--- config.mk ---
export PLATFORM = asap7
export DESIGN_NAME = rapcla_err_meter_flat
export DESIGN_NICKNAME = d
export VERILOG_FILES = /design/src/rtl/rapcla_err_meter_if.sv /design/src/rtl/rapcla_err_meter.sv /design/src/flat_wrapper.sv
export SDC_FILE = /design/constraint.sdc
export NUM_CORES = 1
export LEC_CHECK = 0
export BUFFER_PORTS_ARGS = -buffer_cell BUFx3_ASAP7_75t_R
export CORE_ASPECT_RATIO = 0.7
export CORE_MARGIN = 2
export CORE_UTILIZATION = 40
export CORNER = WC
export DETAILED_ROUTE_END_ITERATION = 8
export PLACE_DENSITY = 0.59
export SYNTH_ARGS = -nofsm -noshare
export SYNTH_HDL_FRONTEND = slang
export SYNTH_SLANG_ARGS = --single-unit
export TNS_END_PERCENT = 10
--- constraint.sdc ---
# times in ps, capacitances in fF
create_clock -name clk -period 800 [get_ports clk]
set_input_delay 40 -clock clk [delete_from_list [all_inputs] [get_ports clk]]
set_output_delay 40 -clock clk [all_outputs]
set_load 2 [all_outputs]
--- src/rtl/rapcla_err_meter_if.sv ---
// Sample/control bundle for the approximate-adder error meter.
// Handshake: a sample transfers on a rising clk edge where in_valid && in_ready; in_ready never depends on in_valid.
interface rapcla_err_meter_if #(
  parameter int SIZE  = 8,
  parameter int CNT_W = 16,
  parameter int ACC_W = 32
);
  logic             start;
  logic [CNT_W-1:0] num_samples;
  logic             in_valid;
  logic             in_ready;
  logic [SIZE:1]    approx_sum;
  logic             approx_cout;
  logic [SIZE:1]    exact_sum;
  logic             exact_cout;
  logic             busy;
  logic             done;
  logic [CNT_W-1:0] sample_count;
  logic [CNT_W-1:0] err_count;
  logic [ACC_W-1:0] sum_ed;
  logic [SIZE:0]    max_ed;
  logic [1:0]       dbg_state;

  modport master (
    output start, num_samples, in_valid, approx_sum, approx_cout, exact_sum, exact_cout,
    input  in_ready, busy, done, sample_count, err_count, sum_ed, max_ed, dbg_state
  );

  modport slave (
    input  start, num_samples, in_valid, approx_sum, approx_cout, exact_sum, exact_cout,
    output in_ready, busy, done, sample_count, err_count, sum_ed, max_ed, dbg_state
  );
endinterface

--- src/rtl/rapcla_err_meter.sv ---
// Error-distance statistics over a programmed number of approx/exact adder result pairs.
// Stage 1 registers |E-A|; stage 2 folds it into error count, saturating sum and max.
module rapcla_err_meter #(
  parameter int SIZE  = 8,
  parameter int CNT_W = 16,
  parameter int ACC_W = 32
) (
  input  logic             clk,
  input  logic             rst,
  rapcla_err_meter_if.slave bus
);
  typedef enum logic [1:0] {IDLE = 2'd0, RUN = 2'd1, DRAIN = 2'd2, DONE = 2'd3} state_t;
  localparam int AW1 = ACC_W + 1;

  state_t           state_q, state_d;
  logic [CNT_W-1:0] target_q, sample_count_q, err_count_q;
  logic [ACC_W-1:0] sum_ed_q;
  logic [SIZE:0]    max_ed_q, ed_q;
  logic             v1_q;

  logic             in_ready;
  logic             accept;
  logic             start_ok;
  logic             last_accept;
  logic [SIZE+1:0]  e_x, a_x, diff;
  logic [SIZE:0]    ed_d;
  logic [ACC_W:0]   sum_full;

  assign in_ready    = (state_q == RUN);
  assign accept      = bus.in_valid && in_ready;
  assign start_ok    = bus.start && ((state_q == IDLE) || (state_q == DONE));
  assign last_accept = accept && ((sample_count_q + CNT_W'(1)) == target_q);

  // Widen by one bit so the subtraction cannot wrap; the magnitude always fits SIZE+1 bits.
  assign e_x  = {1'b0, bus.exact_cout, bus.exact_sum};
  assign a_x  = {1'b0, bus.approx_cout, bus.approx_sum};
  assign diff = (e_x >= a_x) ? (e_x - a_x) : (a_x - e_x);
  assign ed_d = diff[SIZE:0];

  assign sum_full = {1'b0, sum_ed_q} + AW1'(ed_q);

  always_comb begin
    state_d = state_q;
    unique case (state_q)
      IDLE, DONE: if (bus.start) state_d = (bus.num_samples == '0) ? DONE : RUN;
      RUN:        if (last_accept) state_d = DRAIN;
      DRAIN:      state_d = DONE;
      default:    state_d = IDLE;
    endcase
  end

  always_ff @(posedge clk) begin
    if (rst) begin
      state_q        <= IDLE;
      target_q       <= '0;
      sample_count_q <= '0;
      err_count_q    <= '0;
      sum_ed_q       <= '0;
      max_ed_q       <= '0;
      ed_q           <= '0;
      v1_q           <= 1'b0;
    end else begin
      state_q <= state_d;
      if (start_ok) begin
        target_q       <= bus.num_samples;
        sample_count_q <= '0;
        err_count_q    <= '0;
        sum_ed_q       <= '0;
        max_ed_q       <= '0;
        v1_q           <= 1'b0;
      end else begin
        v1_q <= accept;
        if (accept) begin
          ed_q           <= ed_d;
          sample_count_q <= sample_count_q + CNT_W'(1);
        end
        if (v1_q) begin
          if (ed_q != '0) err_count_q <= err_count_q + CNT_W'(1);
          sum_ed_q <= sum_full[ACC_W] ? '1 : sum_full[ACC_W-1:0];
          if (ed_q > max_ed_q) max_ed_q <= ed_q;
        end
      end
    end
  end

  assign bus.in_ready     = in_ready;
  assign bus.busy         = (state_q == RUN) || (state_q == DRAIN);
  assign bus.done         = (state_q == DONE);
  assign bus.sample_count = sample_count_q;
  assign bus.err_count    = err_count_q;
  assign bus.sum_ed       = sum_ed_q;
  assign bus.max_ed       = max_ed_q;
  assign bus.dbg_state    = state_q;
endmodule

--- src/flat_wrapper.sv ---
// flat-port wrapper written by rule: the top's interface ports become plain ports
module rapcla_err_meter_flat 
#(
  parameter int SIZE  = 8,
  parameter int CNT_W = 16,
  parameter int ACC_W = 32
)
  (clk, rst, bus_start, bus_num_samples, bus_in_valid, bus_approx_sum, bus_approx_cout, bus_exact_sum, bus_exact_cout, bus_in_ready, bus_busy, bus_done, bus_sample_count, bus_err_count, bus_sum_ed, bus_max_ed, bus_dbg_state);
  rapcla_err_meter_if #(.SIZE(SIZE), .CNT_W(CNT_W), .ACC_W(ACC_W)) bus_i ();
  input  logic clk;
  input  logic rst;
  input wire logic [$bits(bus_i.start)-1:0] bus_start;
  input wire logic [$bits(bus_i.num_samples)-1:0] bus_num_samples;
  input wire logic [$bits(bus_i.in_valid)-1:0] bus_in_valid;
  input wire logic [$bits(bus_i.approx_sum)-1:0] bus_approx_sum;
  input wire logic [$bits(bus_i.approx_cout)-1:0] bus_approx_cout;
  input wire logic [$bits(bus_i.exact_sum)-1:0] bus_exact_sum;
  input wire logic [$bits(bus_i.exact_cout)-1:0] bus_exact_cout;
  output wire logic [$bits(bus_i.in_ready)-1:0] bus_in_ready;
  output wire logic [$bits(bus_i.busy)-1:0] bus_busy;
  output wire logic [$bits(bus_i.done)-1:0] bus_done;
  output wire logic [$bits(bus_i.sample_count)-1:0] bus_sample_count;
  output wire logic [$bits(bus_i.err_count)-1:0] bus_err_count;
  output wire logic [$bits(bus_i.sum_ed)-1:0] bus_sum_ed;
  output wire logic [$bits(bus_i.max_ed)-1:0] bus_max_ed;
  output wire logic [$bits(bus_i.dbg_state)-1:0] bus_dbg_state;
  assign bus_i.start = bus_start;
  assign bus_i.num_samples = bus_num_samples;
  assign bus_i.in_valid = bus_in_valid;
  assign bus_i.approx_sum = bus_approx_sum;
  assign bus_i.approx_cout = bus_approx_cout;
  assign bus_i.exact_sum = bus_exact_sum;
  assign bus_i.exact_cout = bus_exact_cout;
  assign bus_in_ready = bus_i.in_ready;
  assign bus_busy = bus_i.busy;
  assign bus_done = bus_i.done;
  assign bus_sample_count = bus_i.sample_count;
  assign bus_err_count = bus_i.err_count;
  assign bus_sum_ed = bus_i.sum_ed;
  assign bus_max_ed = bus_i.max_ed;
  assign bus_dbg_state = bus_i.dbg_state;
  rapcla_err_meter #(.SIZE(SIZE), .CNT_W(CNT_W), .ACC_W(ACC_W)) u_core (.clk(clk), .rst(rst), .bus(bus_i));
endmodule
==> results.json, run 1 <==
{
  "cts_max_level": 3,
  "ant_nets": 0,
  "layout-drive-gt1-share_pct": 46.00,
  "wl_um": 2090,
  "fmax_ghz": 1.366,
  "die_area_um2": 386.3,
  "hp-class": "in -> reg",
  "cts-root-buf": "BUFx4",
  "critical_path_buf_inv_count": 0,
  "diodes": 0,
  "cts.clk_slew.worst_paths_ps": 44,
  "wl_per_cell_um": 2.130,
  "syn-mean-instance-area_um2": 0.1218,
  "grt_overflow_total": 0,
  "slew_viol_final": 0,
  "synth.area.top_cells": "DFFHQNx1 (30%), XNOR2x2 (8.7%), BUFx2 (5.7%), OA211x2 (5.6%), INVx1 (4.9%)",
  "cp-end-kind": "flip-flop",
  "place.gp.congestion": 0.5596,
  "use_m4_pct": 3.139,
  "top_usage_layer": "M2",
  "synthCells": 800,
  "start_kind": "flip-flop",
  "grt_pass1_vias": 6063,
  "fin_crit_ps": 732.1,
  "dieHeight_um": 17.06,
  "rsz0062_at_grt": "no",
  "place_ws_ps": 79.25,
  "grt_pass1_wl_um": 3208,
  "fin_worst_skew_ps": 9.354,
  "cts_buffer_depth": 2,
  "ir_drop_v": 0.0009361,
  "cp_cell_sequence": "OR5x1 > OR5x1 > OR3x1 > XNOR2x1 > OR5x1 > OR5x1 > OR5x1 > AO21x1 > AOI211x1",
  "yosys_warnings": 1,
  "synth-seq-cells": 101,
  "yosysTopAreaCellShare_pct": 30.23,
  "pwr_density_cell_nw_per_um2": 2363,
  "io_buffers": 115,
  "crit_family": "simple AND/OR/NAND/NOR gates",
  "status": "finished clean",
  "critPathMaxStageDelay_ps": 106,
  "die_x_um": 22.65,
  "synth.most_common_cell": "INVx1",
  "arrival_ps": 808,
  "area_delta_synth_final_pct": 11.90,
  "finalCritPeriodShare_pct": 91.52,
  "ys_seq_area_share_pct": 30.23,
  "clk_latency_ps": 102,
  "num-nets-final": 921,
  "slowest_stage": "DFFHQNx1",
  "fin_setup_tns_ps": 0,
  "start_util_pct": 41.32,
  "hpwlAfterDp_um": 1634,
  "cpMostUsedCell": "OR5x1",
  "synthDistinctLibCells": 36,
  "row_count": 47,
  "ys.flop_type": "DFFHQNx1",
  "crit_type": "reg -> reg",
  "tightest_slew_ps": 236.4,
  "cts.sink_count": 101,
  "worstPathMaxFanout": 9,
  "setup_viol": 0,
  "synth_common_cells": "INVx1 (110), DFFHQNx1 (101), BUFx2 (76)",
  "syn_area_um2": 97.41,
  "required_ps": 876,
  "cap_violations": 0,
  "relSlewSlack_pct": 26.13,
  "gr-usage-m3_pct": 10.95,
  "setup_slack_ps": 67.88,
  "grt_usage_pct": 6.486,
  "async_flop_share_pct": 0,
  "fp.coreArea_um2": 235.7,
  "dr.pass1.iters": 3,
  "cts_tree": "done",
  "post-route-util_pct": 46.24,
  "vias_per_cell": 6.987,
  "route.detailed.drc": 0,
  "hold_viol": 0,
  "numCtsBuffers": 9,
  "synth_top_cell_by_area": "DFFHQNx1",
  "grt_max_degree": 39,
  "route.vias.total": 6854,
  "pin_count": 116,
  "p_leak_nw": 1552,
  "grt_use_m2_pct": 16.28,
  "synth_nets": 839,
  "drt_iter0_drc": 171
}
-- path summary, 6_finish.rpt --
kind                            slack, ps                               startpoint                                   end  cells past startpoint
worst min register to register         85     u_core.bus.err_count[5]$_SDFFE_PP0P_  u_core.bus.err_count[5]$_SDFFE_PP0P_                      1
worst max register to register         68  u_core.bus.sample_count[2]$_SDFFE_PP0P_  u_core.bus.dbg_state[1]$_SDFFE_PP0P_                      9
worst max-delay path                   68  u_core.bus.sample_count[2]$_SDFFE_PP0P_  u_core.bus.dbg_state[1]$_SDFFE_PP0P_                      9
worst min-delay path                    9                       bus_num_samples[8]       u_core.target_q[8]$_SDFFE_PP0P_                      3
-- report_power, final --
group,internal [mW],switching [mW]
combinational,0.0295,0.0251
sequential,0.123,0.00460
clock,0.0335,0.0405
-- sequential cells by signal (all words and copies together), names as in the netlist --
register	cells
u_core.bus.max_ed	9
u_core.v1_q	1
u_core.bus.sample_count	16
u_core.target_q	16
u_core.ed_q	9
u_core.bus.dbg_state	2
u_core.bus.sum_ed	32
u_core.bus.err_count	16
-- timing repair --
item                      4_1_cts  5_1_grt
hold buffers                   18        6
resized for setup               0        0
hold endpoints to repair       19        6
setup buffers                   0        0
-- kinds of logic after synthesis --
group                    share of synthesized area [%]
AND/OR/NAND/NOR                                  23.89
buffers and inverters                            10.90
AO/OA/AOI/OAI                                    20.73
flip-flops                                       30.23
XOR/XNOR                                         12.56
adder cells (fa/ha/maj)                          1.691
-- routing by layer --
layer  up-vias  wire (um)  part of all wire [%]
M1        2815          -                     -
M2        3631        967                    46
M3         336        859                    41
M4          72        204                   9.8
M5           0         58                   2.8
M6           0          0                     0
M7           -          0                     0
-- final cells by class --
class                      count  area, um2
clock buffer                  13      1.706
clock inverter                 3     0.2916
fill                        1229      126.7
inverter                     110      4.811
multi-input combinational    511      57.34
sequential                   101      29.45
tap                           94      2.741
timing repair buffer         149      12.66
-- metrics by stage --
| step | hold slack (ps) | power (mW) | area [um2] | cells |
|---|---|---|---|---|
| 3_5_place_dp | 78.66 | 0.1873 | 105.3 | 941 |
| 3_3_place_gp | 78.78 | 0.1876 | 105.3 | 941 |
| 6_report | 8.987 | 0.2575 | 109.0 | 981 |
| 5_1_grt | 0.1208 | 0.2663 | 109.0 | 981 |
| 2_1_floorplan | 75.07 | 0.1791 | 97.41 | 800 |
| 4_1_cts | 2.756 | 0.2594 | 108.6 | 975 |
-- tightest hold or removal path: cells and delay by family --
kind	cells	cell delay, ps
compound gates	1	46
buf+inv	2	48
-- placed cells by master, fill, tap and decap left out, drive strengths merged, types with 11 or more instances in the layout --
cell / n
OAI21: 20
AND3: 38
MAJ: 11
NAND2: 44
INV: 113
XNOR2: 56
AND2: 33
OR4: 23
OR5: 11
OR3: 50
AOI21: 12
AO21: 30
OR2: 32
OA21: 35
XOR2: 20
OA211: 47
DFFHQN: 101
BUF: 162
NOR2: 13
No activity file was read; power rests on OpenSTA's default activity.
==> run 2: changes to the inputs <==
--- a/config.mk
+++ b/config.mk
@@ -6,12 +6,14 @@
 export NUM_CORES = 1
 export LEC_CHECK = 0
 export BUFFER_PORTS_ARGS = -buffer_cell BUFx3_ASAP7_75t_R
+export CAP_MARGIN = 15
 export CORE_ASPECT_RATIO = 0.7
 export CORE_MARGIN = 2
 export CORE_UTILIZATION = 40
 export CORNER = WC
 export DETAILED_ROUTE_END_ITERATION = 8
 export PLACE_DENSITY = 0.59
+export RECOVER_POWER = 25
 export SYNTH_ARGS = -nofsm -noshare
 export SYNTH_HDL_FRONTEND = slang
 export SYNTH_SLANG_ARGS = --single-unit
==> run 2 against run 1 <==
Effect of this change:
- register-to-register slack barely moved
- clock skew fell by 0.30 ps
- maximum frequency barely moved
- core utilization fell by 0.27 points
- cell area fell by 0.58%
- largest power group unchanged
- highest routed layer unchanged
==> results.json, run 2 (synthesis gave the netlist of run 1 again) <==
{
  "largest_register_ffs": 32,
  "grt_pass1_wl_um": 3208,
  "grt_usage_pct": 6.486,
  "layout-drive-gt1-share_pct": 46.00,
  "start_util_pct": 41.32,
  "cp_cell_sequence": "OR5x1 > OR5x1 > OR3x1 > XNOR2x1 > OR5x1 > OR5x1 > OR5x1 > AO21x1 > AOI211x1",
  "cts_max_level": 3,
  "grt_overflow_total": 0,
  "fin_worst_skew_ps": 9.058,
  "cts_buffer_depth": 2,
  "dr.pass1.iters": 3,
  "critical_path_buf_inv_count": 0,
  "crit_family": "simple AND/OR/NAND/NOR gates",
  "start_kind": "flip-flop",
  "startpoint": "u_core.bus.sample_count[2]$_SDFFE_PP0P_",
  "hp-class": "in -> reg",
  "grt_pass1_vias": 6063,
  "die_x_um": 22.65,
  "critPathMaxStageDelay_ps": 106,
  "pwr_density_cell_nw_per_um2": 2375,
  "p_leak_nw": 1505,
  "status": "finished clean",
  "vias_per_cell": 6.988,
  "fin_crit_ps": 731.7,
  "use_m4_pct": 3.139,
  "numCtsBuffers": 9,
  "hold_viol": 0,
  "row_count": 47,
  "io_buffers": 115,
  "fin_setup_tns_ps": 0,
  "diodes": 0,
  "fmax_ghz": 1.367,
  "hpwlAfterDp_um": 1634,
  "relSlewSlack_pct": 26.83,
  "tightest_slew_ps": 234.1,
  "crit_type": "reg -> reg",
  "wl_per_cell_um": 2.134,
  "finalCritPeriodShare_pct": 91.47,
  "setup_viol": 0,
  "grt_max_degree": 39,
  "route.vias.total": 6855,
  "wl_um": 2093,
  "arrival_ps": 808,
  "ant_nets": 0,
  "route.detailed.drc": 0,
  "slowest_stage": "DFFHQNx1",
  "pin_count": 116,
  "cts-root-buf": "BUFx4",
  "slew_viol_final": 0,
  "fp.coreArea_um2": 235.7,
  "final_cell_mix": "INVx1 (110), DFFHQNx1 (101), BUFx2 (77)",
  "rsz0062_at_grt": "no",
  "die_area_um2": 386.3,
  "area_delta_synth_final_pct": 11.26,
  "nFillCells": 1245,
  "cts.clk_slew.worst_paths_ps": 44,
  "hold_start": "bus_num_samples[8]",
  "r2r_start": "u_core.bus.sample_count[2]$_SDFFE_PP0P_",
  "clk_latency_ps": 102,
  "gr-usage-m3_pct": 10.95,
  "dieHeight_um": 17.06,
  "top_usage_layer": "M2",
  "worstPathMaxFanout": 9,
  "grt_use_m2_pct": 16.28,
  "cap_violations": 0,
  "cpMostUsedCell": "OR5x1",
  "place_ws_ps": 79.25,
  "place.gp.congestion": 0.5596,
  "cp-end-kind": "flip-flop",
  "cts_tree": "done",
  "cts_setup_buffers": 0,
  "num-nets-final": 921,
  "drt_iter0_drc": 178,
  "final_common_cell": "INVx1",
  "setup_slack_ps": 68.27,
  "cts.sink_count": 101,
  "ir_drop_v": 0.0009361,
  "required_ps": 876
}
-- run 2: cell types whose count changed in the layout (fill, tap and decap cells not counted) --
cell	delta
BUFx3	-43
BUFx2	+43
-- run 2: stage by stage --
stage	hold slack [ps]	cells	utilization, %	total power, mW	instance area [um2]
after CTS	2.756	975	46.05	0.2594	108.6
after floorplan	75.07	800	-	0.1791	97.41
after detailed placement	78.66	941	44.65	0.1873	105.3
final	8.576	981	45.97	0.2574	108.4
after global routing	0.1208	981	45.97	0.2660	108.4
after global placement	78.78	941	44.65	0.1876	105.3
-- run 2: repair_timing --
item | in CTS | in global routing
hold buffers | 18 | 6
resized for setup | 0 | 0
hold endpoints to repair | 19 | 6
-- run 2: worst min-delay path, stage by stage --
cell and delay, ps:
BUFx2 23, BUFx3 25, OA211x2 46
-- run 2: final timing paths --
path	endpoint	slack (ps)	cells after the start
hold / removal	u_core.target_q[8]$_SDFFE_PP0P_	9	3
setup / recovery	u_core.bus.dbg_state[1]$_SDFFE_PP0P_	68	9
hold reg to reg	u_core.bus.err_count[5]$_SDFFE_PP0P_	85	1
setup reg to reg	u_core.bus.dbg_state[1]$_SDFFE_PP0P_	68	9
-- run 2: layout make-up --
cell class / count / area, um2 / area share, %
tap: 94 / 2.741 / 2.529
multi-input combinational: 511 / 57.34 / 52.91
sequential: 101 / 29.45 / 27.18
inverter: 110 / 4.811 / 4.440
clock inverter: 3 / 0.2916 / 0.2691
timing repair buffer: 149 / 12.03 / 11.10
clock buffer: 13 / 1.706 / 1.574
-- run 2: power by group --
| part | internal (mW) | leakage [nW] | switching [mW] |
|---|---|---|---|
| clock network | 0.0335 | 35.8 | 0.0407 |
| registers | 0.123 | 260 | 0.00461 |
| logic | 0.0293 | 1210 | 0.0251 |
| total | 0.185 | 1500 | 0.0704 |
-- run 2: layer usage --
layer	wire, um	part of all wire, %
M2	973	46
M3	862	41
M4	199	9.5
M5	57	2.7
M6	0	0
M7	0	0
